<file path="src/rtl/alu_pkg.sv">
// alu_pkg: opcode constants, flag bit positions and the hex-to-7-segment glyph helper
package alu_pkg;
  localparam logic [3:0] OP_ADD  = 4'b0000;
  localparam logic [3:0] OP_SUB  = 4'b1000;
  localparam logic [3:0] OP_AND  = 4'b0111;
  localparam logic [3:0] OP_OR   = 4'b0110;
  localparam logic [3:0] OP_XOR  = 4'b0100;
  localparam logic [3:0] OP_SLL  = 4'b0001;
  localparam logic [3:0] OP_SRL  = 4'b0101;
  localparam logic [3:0] OP_SRA  = 4'b1101;
  localparam logic [3:0] OP_SLT  = 4'b0010;
  localparam logic [3:0] OP_SLTU = 4'b0011;
  localparam int FR_ZF = 3;
  localparam int FR_SF = 2;
  localparam int FR_OF = 1;
  localparam int FR_CF = 0;
  function automatic logic [6:0] hex7(input logic [3:0] d);
    case (d)
      4'h0: hex7 = 7'h3F;
      4'h1: hex7 = 7'h06;
      4'h2: hex7 = 7'h5B;
      4'h3: hex7 = 7'h4F;
      4'h4: hex7 = 7'h66;
      4'h5: hex7 = 7'h6D;
      4'h6: hex7 = 7'h7D;
      4'h7: hex7 = 7'h07;
      4'h8: hex7 = 7'h7F;
      4'h9: hex7 = 7'h6F;
      4'hA: hex7 = 7'h77;
      4'hB: hex7 = 7'h7C;
      4'hC: hex7 = 7'h39;
      4'hD: hex7 = 7'h5E;
      4'hE: hex7 = 7'h79;
      default: hex7 = 7'h71;
    endcase
  endfunction
endpackage

</file>
<file path="src/rtl/seg_scan.sv">
// seg_scan: time-multiplexed 8-digit hex display scanner
module seg_scan
  import alu_pkg::*;
#(
  parameter int SCAN_DIV = 50000
) (
  input  logic        clk,
  input  logic        rst_n,
  input  logic [31:0] value,
  output logic [7:0]  seg,
  output logic [2:0]  which
);
  localparam int PW = SCAN_DIV > 1 ? $clog2(SCAN_DIV) : 1;
  logic [PW-1:0] r_pre;
  logic [2:0]    r_which;
  logic          w_wrap;
  assign w_wrap = r_pre == PW'(SCAN_DIV - 1);
  assign which  = r_which;
  // prescaler wraps every SCAN_DIV clocks and advances the digit index
  always_ff @(posedge clk) begin
    if (!rst_n) begin
      r_pre   <= '0;
      r_which <= '0;
    end else begin
      r_pre <= w_wrap ? '0 : r_pre + 1'b1;
      if (w_wrap) r_which <= r_which + 3'd1;
    end
  end
  // decode the nibble of the active digit; dp is never lit
  always_comb seg = {1'b0, hex7(value[{r_which, 2'b00} +: 4])};
endmodule

</file>
<file path="src/rtl/multi_alu.sv">
// multi_alu: switch-driven 32-bit ALU with synchronized load/capture strobes and hex display
module multi_alu
  import alu_pkg::*;
#(
  parameter int SCAN_DIV = 50000
) (
  input  logic        clk,
  input  logic        rst_n,
  input  logic        clk_A,
  input  logic        clk_B,
  input  logic        clk_F,
  input  logic [31:0] sw,
  output logic [3:0]  FR,
  output logic [7:0]  seg,
  output logic [2:0]  which
);
  logic [2:0]  r_s0, r_s1, r_s2, r_s3;
  logic [2:0]  w_pulse;
  logic [31:0] r_a, r_b, r_f, w_res;
  logic [3:0]  r_fr, w_op;
  logic [32:0] w_sum, w_dif;
  logic        w_of, w_cf;
  // a strobe counts only after two consecutive synchronized highs, so one-cycle glitches never load
  assign w_pulse = r_s1 & r_s2 & ~r_s3;
  assign w_op    = sw[31:28];
  assign w_sum   = {1'b0, r_a} + {1'b0, r_b};
  assign w_dif   = {1'b0, r_a} - {1'b0, r_b};
  assign FR      = r_fr;
  // two-stage synchronizer plus edge/qualification history for {F,B,A} strobes
  always_ff @(posedge clk) begin
    if (!rst_n) begin
      r_s0 <= '0;
      r_s1 <= '0;
      r_s2 <= '0;
      r_s3 <= '0;
    end else begin
      r_s0 <= {clk_F, clk_B, clk_A};
      r_s1 <= r_s0;
      r_s2 <= r_s1;
      r_s3 <= r_s2;
    end
  end
  // operand and result registers; capture sees the operands from before any same-cycle load
  always_ff @(posedge clk) begin
    if (!rst_n) begin
      r_a  <= '0;
      r_b  <= '0;
      r_f  <= '0;
      r_fr <= '0;
    end else begin
      if (w_pulse[0]) r_a <= sw;
      if (w_pulse[1]) r_b <= sw;
      if (w_pulse[2]) begin
        r_f  <= w_res;
        r_fr <= {w_res == 32'd0, w_res[31], w_of, w_cf};
      end
    end
  end
  // combinational ALU; only ADD and SUB produce overflow and carry
  always_comb begin
    w_res = '0;
    w_of  = 1'b0;
    w_cf  = 1'b0;
    case (w_op)
      OP_ADD: begin
        w_res = w_sum[31:0];
        w_cf  = w_sum[32];
        w_of  = (r_a[31] == r_b[31]) && (w_sum[31] != r_a[31]);
      end
      OP_SUB: begin
        w_res = w_dif[31:0];
        w_cf  = w_dif[32];
        w_of  = (r_a[31] != r_b[31]) && (w_dif[31] != r_a[31]);
      end
      OP_AND:  w_res = r_a & r_b;
      OP_OR:   w_res = r_a | r_b;
      OP_XOR:  w_res = r_a ^ r_b;
      OP_SLL:  w_res = r_a << r_b[4:0];
      OP_SRL:  w_res = r_a >> r_b[4:0];
      OP_SRA:  w_res = $signed(r_a) >>> r_b[4:0];
      OP_SLT:  w_res = {31'd0, $signed(r_a) < $signed(r_b)};
      OP_SLTU: w_res = {31'd0, r_a < r_b};
      default: w_res = '0;
    endcase
  end
  seg_scan #(.SCAN_DIV(SCAN_DIV)) u_scan (
    .clk   (clk),
    .rst_n (rst_n),
    .value (r_f),
    .seg   (seg),
    .which (which)
  );
endmodule

</file>
<file path="config.mk">
export PLATFORM = asap7
export DESIGN_NAME = multi_alu
export DESIGN_NICKNAME = d
export VERILOG_FILES = /design/src/rtl/alu_pkg.sv /design/src/rtl/seg_scan.sv /design/src/rtl/multi_alu.sv
export SDC_FILE = /design/constraint.sdc
export NUM_CORES = 1
export LEC_CHECK = 0
export ABC_CLOCK_PERIOD_IN_PS = 922
export BUFFER_PORTS_ARGS = -buffer_cell BUFx2_ASAP7_75t_R
export CAP_MARGIN = 25
export CORE_MARGIN = 0.75
export CORE_UTILIZATION = 59
export CORNER = TC
export DETAILED_ROUTE_END_ITERATION = 10
export PLACE_DENSITY = 0.81
export SYNTH_ARGS = -nofsm -noshare
export SYNTH_HDL_FRONTEND = slang
export SYNTH_SLANG_ARGS = --single-unit
</file>
<file path="constraint.sdc">
# times in ps, capacitances in fF
create_clock -name clk -period 922 [get_ports clk]
set_clock_uncertainty 15 [all_clocks]
set_input_delay 184.4 -clock clk [delete_from_list [all_inputs] [get_ports clk]]
set_output_delay 184.4 -clock clk [all_outputs]
set_load 2 [all_outputs]
</file>
==> results.yml, run 1 <==
synthesis:
  yosysTopAreaCell: "DFFHQNx1"
  synth.top_cell.area_share: 0.156
  syn_area_sq_um: 243
  synth_most_common_cell: "OA211x2"
  seq_area_frac_synth: 0.156
  mappedNetlistNets: 2192
  synthTopCellsByCount: "OA211x2, NAND2x1, BUFx2"
  synth-main-ff-cell: "DFFHQNx1"
  synthArstFlopShare: 0
  syn_avg_cell_area_sq_um: 0.113
  ys_top_cells_by_area: "DFFHQNx1, OA211x2, NAND2x1"
  syn_inst: 2153
  yosys_warnings: 1
  synth-seq-cells: 130
  synth_cell_types: 44
final_layout:
  syn_to_final_growth_pct: 0.402
  finalNonFillerCells: 2197
  fin_util: 0.603
  antenna_cells: 0
  nFillCells: 2165
  drive_gt1_frac: 0.417
  finalNetCount: 2075
clocking:
  clock_latency_ps: 92
  clock_path_buffers: 2
  cts.clk_slew.worst_paths_ps: 17
  cts_hold_buf: 0
  ctsHtreeMaxLevel: 4
  cts_tree: "built"
  cts_resized: 0
  ctsRootBufferMaster: "BUFx4"
  clock-sinks: 130
  cts_buffers: 17
  cts_setup_buffers: 0
worst_hold_path:
  min_path_type: "reg -> reg"
  worstHoldStart: "r_s0[0]$_SDFF_PN0_"
  hold_end: "r_s1[0]$_SDFF_PN0_"
  hold_depth: 1
global_route:
  grt_pass1_wl_mm: 10.4
  grt_pass1_vias: 18600
  grt_max_degree: 106
  grt_usage: 0.172
  grt_overflow: 0
detailed_routing:
  viasPerCell: 10.0
  drc: 0
  drt-total-wl_mm: 7.08
  wl_m3_mm: 3.33
  postRouteAntennaNets: 0
  drt_first_pass_iters: 5
  drt-m2-wl_mm: 2.03
  vias: 22000
  wl_m4_mm: 1.34
  wl_per_cell_microns: 3.22
  drt_iter0_drc: 778
sta:
  hold_viol_final: 0
  setup_ws_ps: 168
  setup_tns_ps: 0
  fin_crit_ps: 754
  maxSlewHeadroom: 0.210
  worst_pin_slew_ps: 253
  period_share: 0.818
  setup_viol: 0
  rsz0062_at_grt: "no"
  max_freq_ghz: 1.33
  maxSlewViolCount: 0
setup_path:
  cp.required_ps: 982
  path_class: "reg -> reg"
  r2r_end: "FR[3]$_SDFFE_PN0P_"
  crit-reg2reg-launch: "r_b[0]$_SDFFE_PN0P_"
  worstSetupEndpointType: "register"
  r2r_slack_ps: 168
  cp_max_fo: 59
  cp-start-kind: "register"
  cp.arrival_ps: 814
  reg2reg_depth: 13
floorplan:
  die_area_sq_um: 475
  die_w_microns: 21.8
  io_pins: 52
  initial_core_util: 0.601
  rows: 74
  die_height_microns: 21.8
  core_sq_um: 405
status:
  status: "complete, no violations"
power_and_ir_drop:
  ir_drop_mv: 1.07
  leakage_nw: 268
  power.density_cell_area_nw_per_um2: 1770
placed_design:
  place_hpwl_mm: 5.33
  gp_congestion: 0.724
  port_buffers: 50
  dp_slack_ps: 176
  placed_cells: 2165
run:
  maxCapViolations: 0
## sequential cells by signal, indices dropped and copies added (netlist names)
| register | count |
|---|---|
| r_a | 32 |
| r_b | 32 |
| r_f | 31 |
| u_scan.r_pre | 16 |
| FR | 4 |
| r_s0 | 3 |
| r_s1 | 3 |
| r_s2 | 3 |
| r_s3 | 3 |
| u_scan.which | 3 |
## worst max path at each step
stage / slack (ps) / start / end
final: 168 / r_b[0]$_SDFFE_PN0P_ / FR[3]$_SDFFE_PN0P_
after global routing: 153 / u_scan.which[1]$_SDFFE_PN0P_ / seg[0]
after CTS: 175 / u_scan.which[1]$_SDFFE_PN0P_ / seg[0]
after detailed placement: 176 / sw[31] / FR[3]$_SDFFE_PN0P_
after global placement: 184 / sw[31] / FR[3]$_SDFFE_PN0P_
after floorplan: 293 / r_b[5]$_SDFFE_PN0P_ / FR[3]$_SDFFE_PN0P_
## layer usage
metal / vias up / part of all wire / track usage
M4: 399 / 0.19 / 0.0687
M5: 26 / 0.050 / 0.0528
M2: 11300 / 0.29 / 0.373
M7: - / 0.0016 / 0.00247
M3: 2563 / 0.47 / 0.342
M1: 7677 / - / -
M6: 4 / 0.0032 / 0.000131
## cells in the final DEF (no fill, tap or decap), types with 5 or more instances in the layout
master,n
XNOR2x2,40
XOR2x2,27
AO211x2,6
AO22x1,66
AND5x1,8
AOI22x1,15
AOI21x1,46
AO32x1,29
MAJx2,18
OA211x2,234
AO21x1,130
OA22x2,24
OA221x2,5
OAI22x1,6
AND4x1,29
AOI221x1,14
INVx1,112
NOR2x1,66
BUFx2,50
DFFHQNx1,126
OA21x2,115
OA31x2,9
OAI21x1,55
AND3x1,73
AOI211x1,25
NAND2x1,216
AO31x2,6
BUFx3,19
OR2x2,105
BUFx10,17
AO221x1,28
OR3x1,98
NOR3x1,7
OR4x1,29
OR5x1,8
OA33x2,5
AND2x2,146
## power breakdown
part	internal [W]	total (W)	switching, W
registers	0.000169	0.000173	0.00000330
logic	0.0000310	0.0000706	0.0000393
clock network	0.000102	0.000187	0.0000852
total	0.000303	0.000431	0.000128
## area by class of cell
type / instances / area [sq um] / share of cell area
multi-input cells: 1702 / 185 / 0.758
flip-flops and latches: 130 / 38.0 / 0.156
repair buffers: 70 / 5.45 / 0.0224
inverters: 114 / 5.03 / 0.0206
well taps: 148 / 4.32 / 0.0177
clock buffers: 20 / 4.13 / 0.0169
clock inverters: 12 / 2.20 / 0.00902
tie cells: 1 / 0.0437 / 0.000179
## metrics by stage
stage / total power, W / hold WS, ps / cell area (sq um)
2_1_floorplan: 0.000237 / 33.9 / 243
3_3_place_gp: 0.000247 / 35.1 / 238
3_5_place_dp: 0.000247 / 34.1 / 238
4_1_cts: 0.000429 / 34.6 / 244
5_1_grt: 0.000438 / 36.8 / 244
6_report: 0.000431 / 34.4 / 244
## kinds of logic (layout without fill, tap and decap cells)
group                      count (synthesis)  count (layout)  synth area share
DFF                                      130             130             0.156
and+or+nand+nor                          789             789             0.293
adders and majority gates                 20              20            0.0114
xor gates and xnor gates                  68              68            0.0449
buffers and inverters                    320             216            0.0832
other                                      1               1          0.000180
AOI/OAI and AO/OA                        825             825             0.412
## critical path, cell delays in order, from the launching register on
cell and delay [ps]:
DFFHQNx2 127, INVx2 125, AND2x2 60, FAx1 36
MAJx2 39, OA211x2 34, AO21x1 33, AO21x1 44
AO21x1 36, AO221x1 46, OA211x2 38, AND2x2 20
AND5x1 44, AO31x2 23
Power figures use the tool's default switching activity.
==> inputs of run 2 (changes only) <==
--- a/config.mk
+++ b/config.mk
@@ -5,14 +5,14 @@
 export SDC_FILE = /design/constraint.sdc
 export NUM_CORES = 1
 export LEC_CHECK = 0
-export ABC_CLOCK_PERIOD_IN_PS = 922
+export ABC_CLOCK_PERIOD_IN_PS = 676
 export BUFFER_PORTS_ARGS = -buffer_cell BUFx2_ASAP7_75t_R
 export CAP_MARGIN = 25
 export CORE_MARGIN = 0.75
-export CORE_UTILIZATION = 59
+export CORE_UTILIZATION = 58
 export CORNER = TC
 export DETAILED_ROUTE_END_ITERATION = 10
-export PLACE_DENSITY = 0.81
+export PLACE_DENSITY = 0.83
 export SYNTH_ARGS = -nofsm -noshare
 export SYNTH_HDL_FRONTEND = slang
 export SYNTH_SLANG_ARGS = --single-unit
==> constraint.sdc (replaced) <==
# times in ps, capacitances in fF
create_clock -name clk -period 676 [get_ports clk]
set_clock_uncertainty 15 [all_clocks]
set_input_delay 135.2 -clock clk [delete_from_list [all_inputs] [get_ports clk]]
set_output_delay 135.2 -clock clk [all_outputs]
set_load 2 [all_outputs]
==> run 2 against run 1 <==
Net effect: worst hold slack got worse by 3.0 ps; final cell count increased by 3.4%; critical path depth increased by 5; combinational power increased by 43%; die area increased by 1.6%; fmax increased by 16%; sequential cell count unchanged; count of clock-buffer cells in the layout increased by 3; total power increased by 47%; worst setup slack got worse by 140 ps; core utilization increased by 0.53 points; global-route usage decreased by 0.22 points; highest routed layer unchanged.
==> results.yml, run 2 (synthesis results as in run 1) <==
worst_hold_path:
  worstHoldStart: "r_s0[0]$_SDFF_PN0_"
  hold_depth: 1
  min_path_type: "reg -> reg"
detailed_routing:
  drt_iter0_drc: 845
  drt-m2-wl_mm: 2.06
  wl_m3_mm: 3.23
  wl_per_cell_microns: 3.07
  drt-total-wl_mm: 6.97
  vias: 22100
  drc: 0
  postRouteAntennaNets: 0
  viasPerCell: 9.73
  drt_first_pass_iters: 4
  wl_m4_mm: 1.28
placed_design:
  gp_congestion: 0.707
  dp_slack_ps: 43.4
  port_buffers: 50
  place_hpwl_mm: 5.29
power_and_ir_drop:
  power.density_cell_area_nw_per_um2: 2520
  power_w: 0.000632
  leakage_nw: 285
  ir_drop_mv: 2.15
setup_path:
  worst_path_max_delay_cell: "DFFHQNx1"
  cp.arrival_ps: 725
  cp_max_fo: 9
  cp.required_ps: 749
  critPathMaxStageDelay_ps: 78
  cp.depth: 18
  reg2reg_depth: 18
  path_class: "reg -> reg"
  path_cells: "XNOR2x2 -> AND2x2 -> AO32x1 -> AO221x1 -> AOI21x1 -> OAI21x1 -> OAI21x1 -> AOI221x1 -> NOR3x1 -> FAx1 -> OR5x1 -> AND2x2 -> OA21x2 -> OA211x2 -> OA211x2 -> AND2x2 -> AND5x1 -> AO31x2"
  path_delay_family: "compound AO/OA/AOI/OAI gates"
  worstSetupEndpointType: "register"
  crit_top_cell: "AND2x2"
  crit-reg2reg-launch: "r_a[10]$_SDFFE_PN0P_"
  cp_num_buf_inv: 0
  crit_start: "r_a[10]$_SDFFE_PN0P_"
  cp-start-kind: "register"
sta:
  maxSlewViolCount: 0
  worst_pin_slew_ps: 300
  fin_crit_ps: 651
  period_share: 0.963
  hold_viol_final: 0
  setup_viol: 0
  rsz0062_at_grt: "no"
  setup_tns_ps: 0
  maxSlewHeadroom: 0.0624
  setup_ws_ps: 24.8
  max_freq_ghz: 1.54
floorplan:
  initial_core_util: 0.588
  rows: 75
  die_w_microns: 22.0
  io_pins: 52
  core_sq_um: 413
  die_area_sq_um: 483
  die_height_microns: 22.0
final_layout:
  drive_gt1_frac: 0.437
  finalNetCount: 2147
  antenna_cells: 0
  layout_common_cells: "OA211x2, NAND2x1, AND2x2"
  syn_to_final_growth_pct: 3.47
  mostFrequentLayoutCell: "OA211x2"
  nFillCells: 2093
  reg_top3: "r_a x32, r_b x32, r_f x31"
clocking:
  cts_buffers: 17
  clock_latency_ps: 98
  clock_path_buffers: 2
  cts.clk_slew.worst_paths_ps: 17
  cts_setup_buffers: 0
  cts_hold_buf: 0
  ctsRootBufferMaster: "BUFx4"
  clock-sinks: 130
  cts_tree: "built"
  ctsHtreeMaxLevel: 4
  cts_resized: 0
status:
  status: "complete, no violations"
global_route:
  grt_pass1_vias: 18800
  grt_max_degree: 106
  grt_pass1_wl_mm: 10.3
  grt_overflow: 0
  grt_usage: 0.170
run:
  maxCapViolations: 0
run 2: changes by cell type in the layout (fill, tap and decap cells not counted), sizes merged:
cell and change:
BUF +75, INV -2, CKINVDC -1
run 2: area by class of cell:
type / instances / area (sq um) / area share
repair buffers: 142 / 12.0 / 0.0479
clock inverters: 9 / 1.71 / 0.00678
well taps: 150 / 4.37 / 0.0174
clock buffers: 23 / 5.44 / 0.0216
tie cells: 1 / 0.0437 / 0.000174
multi-input cells: 1702 / 185 / 0.735
inverters: 114 / 5.03 / 0.0200
flip-flops and latches: 130 / 38.0 / 0.151
run 2: path summary, 6_finish.rpt:
path / slack, ps / to
worst max-delay path: 25 / FR[3]$_SDFFE_PN0P_
worst min-delay path: 31 / r_s1[0]$_SDFF_PN0_
worst max register to register: 25 / FR[3]$_SDFFE_PN0P_
worst min register to register: 31 / r_s1[0]$_SDFF_PN0_
run 2: report_power, final:
group / switching (W) / internal [W]
clock: 0.000116 / 0.000181
sequential: 0.00000249 / 0.000231
combinational: 0.0000561 / 0.0000446
run 2: per-stage QoR:
step,util,area [sq um],hold WS [ps],instances
floorplan,-,243,33.9,2153
global placement,0.591,244,35.4,2239
detailed placement,0.591,244,34.6,2239
CTS,0.608,251,32.1,2271
global route,0.608,251,33.0,2271
finish,0.608,251,31.5,2271
run 2: layer usage:
layer | vias up | global-route usage | part of all wire
M7 | - | 0.00386 | 0.0024
M6 | 8 | 0.000131 | 0.0016
M5 | 23 | 0.0634 | 0.053
M4 | 362 | 0.0800 | 0.18
M3 | 2393 | 0.327 | 0.46
M2 | 11500 | 0.359 | 0.30
M1 | 7820 | - | -
==> inputs of run 3 (changes only) <==
--- a/config.mk
+++ b/config.mk
@@ -13,6 +13,8 @@
 export CORNER = TC
 export DETAILED_ROUTE_END_ITERATION = 10
 export PLACE_DENSITY = 0.83
+export RECOVER_POWER = 100
+export SLEW_MARGIN = 40
 export SYNTH_ARGS = -nofsm -noshare
 export SYNTH_HDL_FRONTEND = slang
 export SYNTH_SLANG_ARGS = --single-unit
==> run 3 against run 2 <==
Net effect: the run now ends with slew limit unresolved; critical endpoint unchanged; sequential share of layout area about the same; highest routed layer is now M6; worst setup slack worse by 7.5 ps; clock power hardly changed; sequential power about the same; count of clock-buffer cells in the layout unchanged; combinational power about the same; global-route usage up 0.089 points; largest cell class unchanged.
==> results.yml, run 3 (synthesis results as in run 1) <==
detailed_routing:
  viasPerCell: 9.64
  drt_first_pass_iters: 5
  wl_per_cell_microns: 3.06
  drc: 0
  postRouteAntennaNets: 0
  drt_iter0_drc: 768
  drt-total-wl_mm: 6.97
  vias: 21900
clocking:
  clock-sinks: 130
  ctsRootBufferMaster: "BUFx4"
  cts_setup_buffers: 0
  cts_hold_buf: 0
  ctsHtreeMaxLevel: 4
  cts_resized: 0
  cts_buffers: 17
  clock_path_buffers: 2
  clock_latency_ps: 99
  cts_tree: "built"
  cts.clk_slew.worst_paths_ps: 16
setup_path:
  r2r_slack_ps: 17
  worst_path_max_delay_cell: "DFFHQNx2"
  cp_max_fo: 63
  cp.arrival_ps: 726
  reg2reg_depth: 13
  crit_top_cell: "AND5x1"
  path_cells: "BUFx2 -> INVx1 -> BUFx6f -> OA21x2 -> AO32x1 -> AOI221x1 -> OAI21x1 -> OA211x2 -> AND5x1 -> AND5x1 -> AND5x1 -> AND5x1 -> AO31x2"
  critPathMaxStageDelay_ps: 65
  cp.required_ps: 743
  crit-reg2reg-launch: "r_b[1]$_SDFFE_PN0P_"
  r2r_end: "FR[3]$_SDFFE_PN0P_"
  worstSetupEndpointType: "register"
  cp-start-kind: "register"
  path_class: "reg -> reg"
floorplan:
  rows: 75
  die_w_microns: 22.0
  initial_core_util: 0.588
  die_area_sq_um: 483
  core_sq_um: 413
  io_pins: 52
  die_height_microns: 22.0
sta:
  fin_crit_ps: 659
  maxSlewViolCount: 39
  setup_tns_ps: 0
  hold_viol_final: 0
  worst_pin_slew_ps: 357
  maxSlewHeadroom: -0.115
  setup_viol: 0
  setup_ws_ps: 17.3
  period_share: 0.974
  rsz0062_at_grt: "no"
  max_freq_ghz: 1.52
final_layout:
  antenna_cells: 0
  final_cell_area_sq_um: 252
  syn_to_final_growth_pct: 3.79
  mostFrequentLayoutCell: "OA211x2"
  finalNonFillerCells: 2277
  layout_common_cells: "OA211x2, NAND2x1, AND2x2"
  drive_gt1_frac: 0.438
  reg_top3: "r_a x32, r_b x32, r_f x31"
  finalNetCount: 2153
placed_design:
  port_buffers: 50
  placed_cell_area_sq_um: 245
  place_hpwl_mm: 5.36
  dp_slack_ps: 44.4
  gp_congestion: 0.707
  placed_cells: 2243
power_and_ir_drop:
  power.density_cell_area_nw_per_um2: 2500
  leakage_nw: 287
  ir_drop_mv: 2.63
worst_hold_path:
  hold_depth: 1
  hold_end: "r_s1[1]$_SDFF_PN0_"
  min_path_type: "reg -> reg"
  worstHoldStart: "r_s0[1]$_SDFF_PN0_"
global_route:
  m2_usage: 0.364
  grt_usage: 0.171
  grt_overflow: 0
  grt_use_m4: 0.0761
  grtUsagem3: 0.333
  grt_pass1_wl_mm: 10.3
  grt_pass1_vias: 18800
  grt_max_degree: 69
  top_usage_layer: "M2"
status:
  status: "complete, but fails checks"
  violations: "slew limit"
run:
  maxCapViolations: 0
[run 3: area by class of cell]
| class | count | area [sq um] |
|---|---|---|
| clock buffer | 23 | 5.44 |
| tie | 1 | 0.0437 |
| inverter | 114 | 5.00 |
| multi-input combinational | 1702 | 185 |
| tap | 150 | 4.37 |
| timing repair buffer | 148 | 12.9 |
| clock inverter | 9 | 1.68 |
| sequential | 130 | 38.0 |
| fill | 2147 | 161 |
[run 3: per-stage QoR]
step	total power (W)	util	hold slack, ps
floorplan	0.000323	-	33.9
global placement	0.000339	0.591	35.4
detailed placement	0.000341	0.594	34.7
CTS	0.000633	0.611	31.6
global route	0.000645	0.610	31.8
finish	0.000632	0.610	30.6
[run 3: layer usage]
layer | wire [microns] | vias to the layer above | share of wire
M1 | - | 7832 | -
M2 | 2020 | 11300 | 0.29
M3 | 3260 | 2466 | 0.47
M4 | 1310 | 312 | 0.19
M5 | 371 | 10 | 0.053
M6 | 4 | 0 | 0.00057
M7 | 0 | - | 0
[run 3: worst max-delay path, delay by kind of cell, from the launching register on]
family	cells	cell delay [ps]
compound gates	6	197
flops	1	65
simple gates	4	169
buf+inv	3	159
[run 3: worst max path at each step]
stage / from / to / slack (ps) / depth (start not counted)
2_1_floorplan: r_b[5]$_SDFFE_PN0P_ / FR[3]$_SDFFE_PN0P_ / 47 / 19
3_3_place_gp: r_a[10]$_SDFFE_PN0P_ / FR[3]$_SDFFE_PN0P_ / 48 / 17
3_5_place_dp: r_a[10]$_SDFFE_PN0P_ / FR[3]$_SDFFE_PN0P_ / 44 / 17
4_1_cts: u_scan.which[1]$_SDFFE_PN0P_ / seg[0] / 31 / 10
5_1_grt: u_scan.which[1]$_SDFFE_PN0P_ / seg[0] / 4 / 10
6_report: r_b[1]$_SDFFE_PN0P_ / FR[3]$_SDFFE_PN0P_ / 17 / 13
[run 3: power breakdown]
group	internal, W	switching, W
registers	0.000231	0.00000248
clock network	0.000181	0.000116
logic	0.0000447	0.0000562
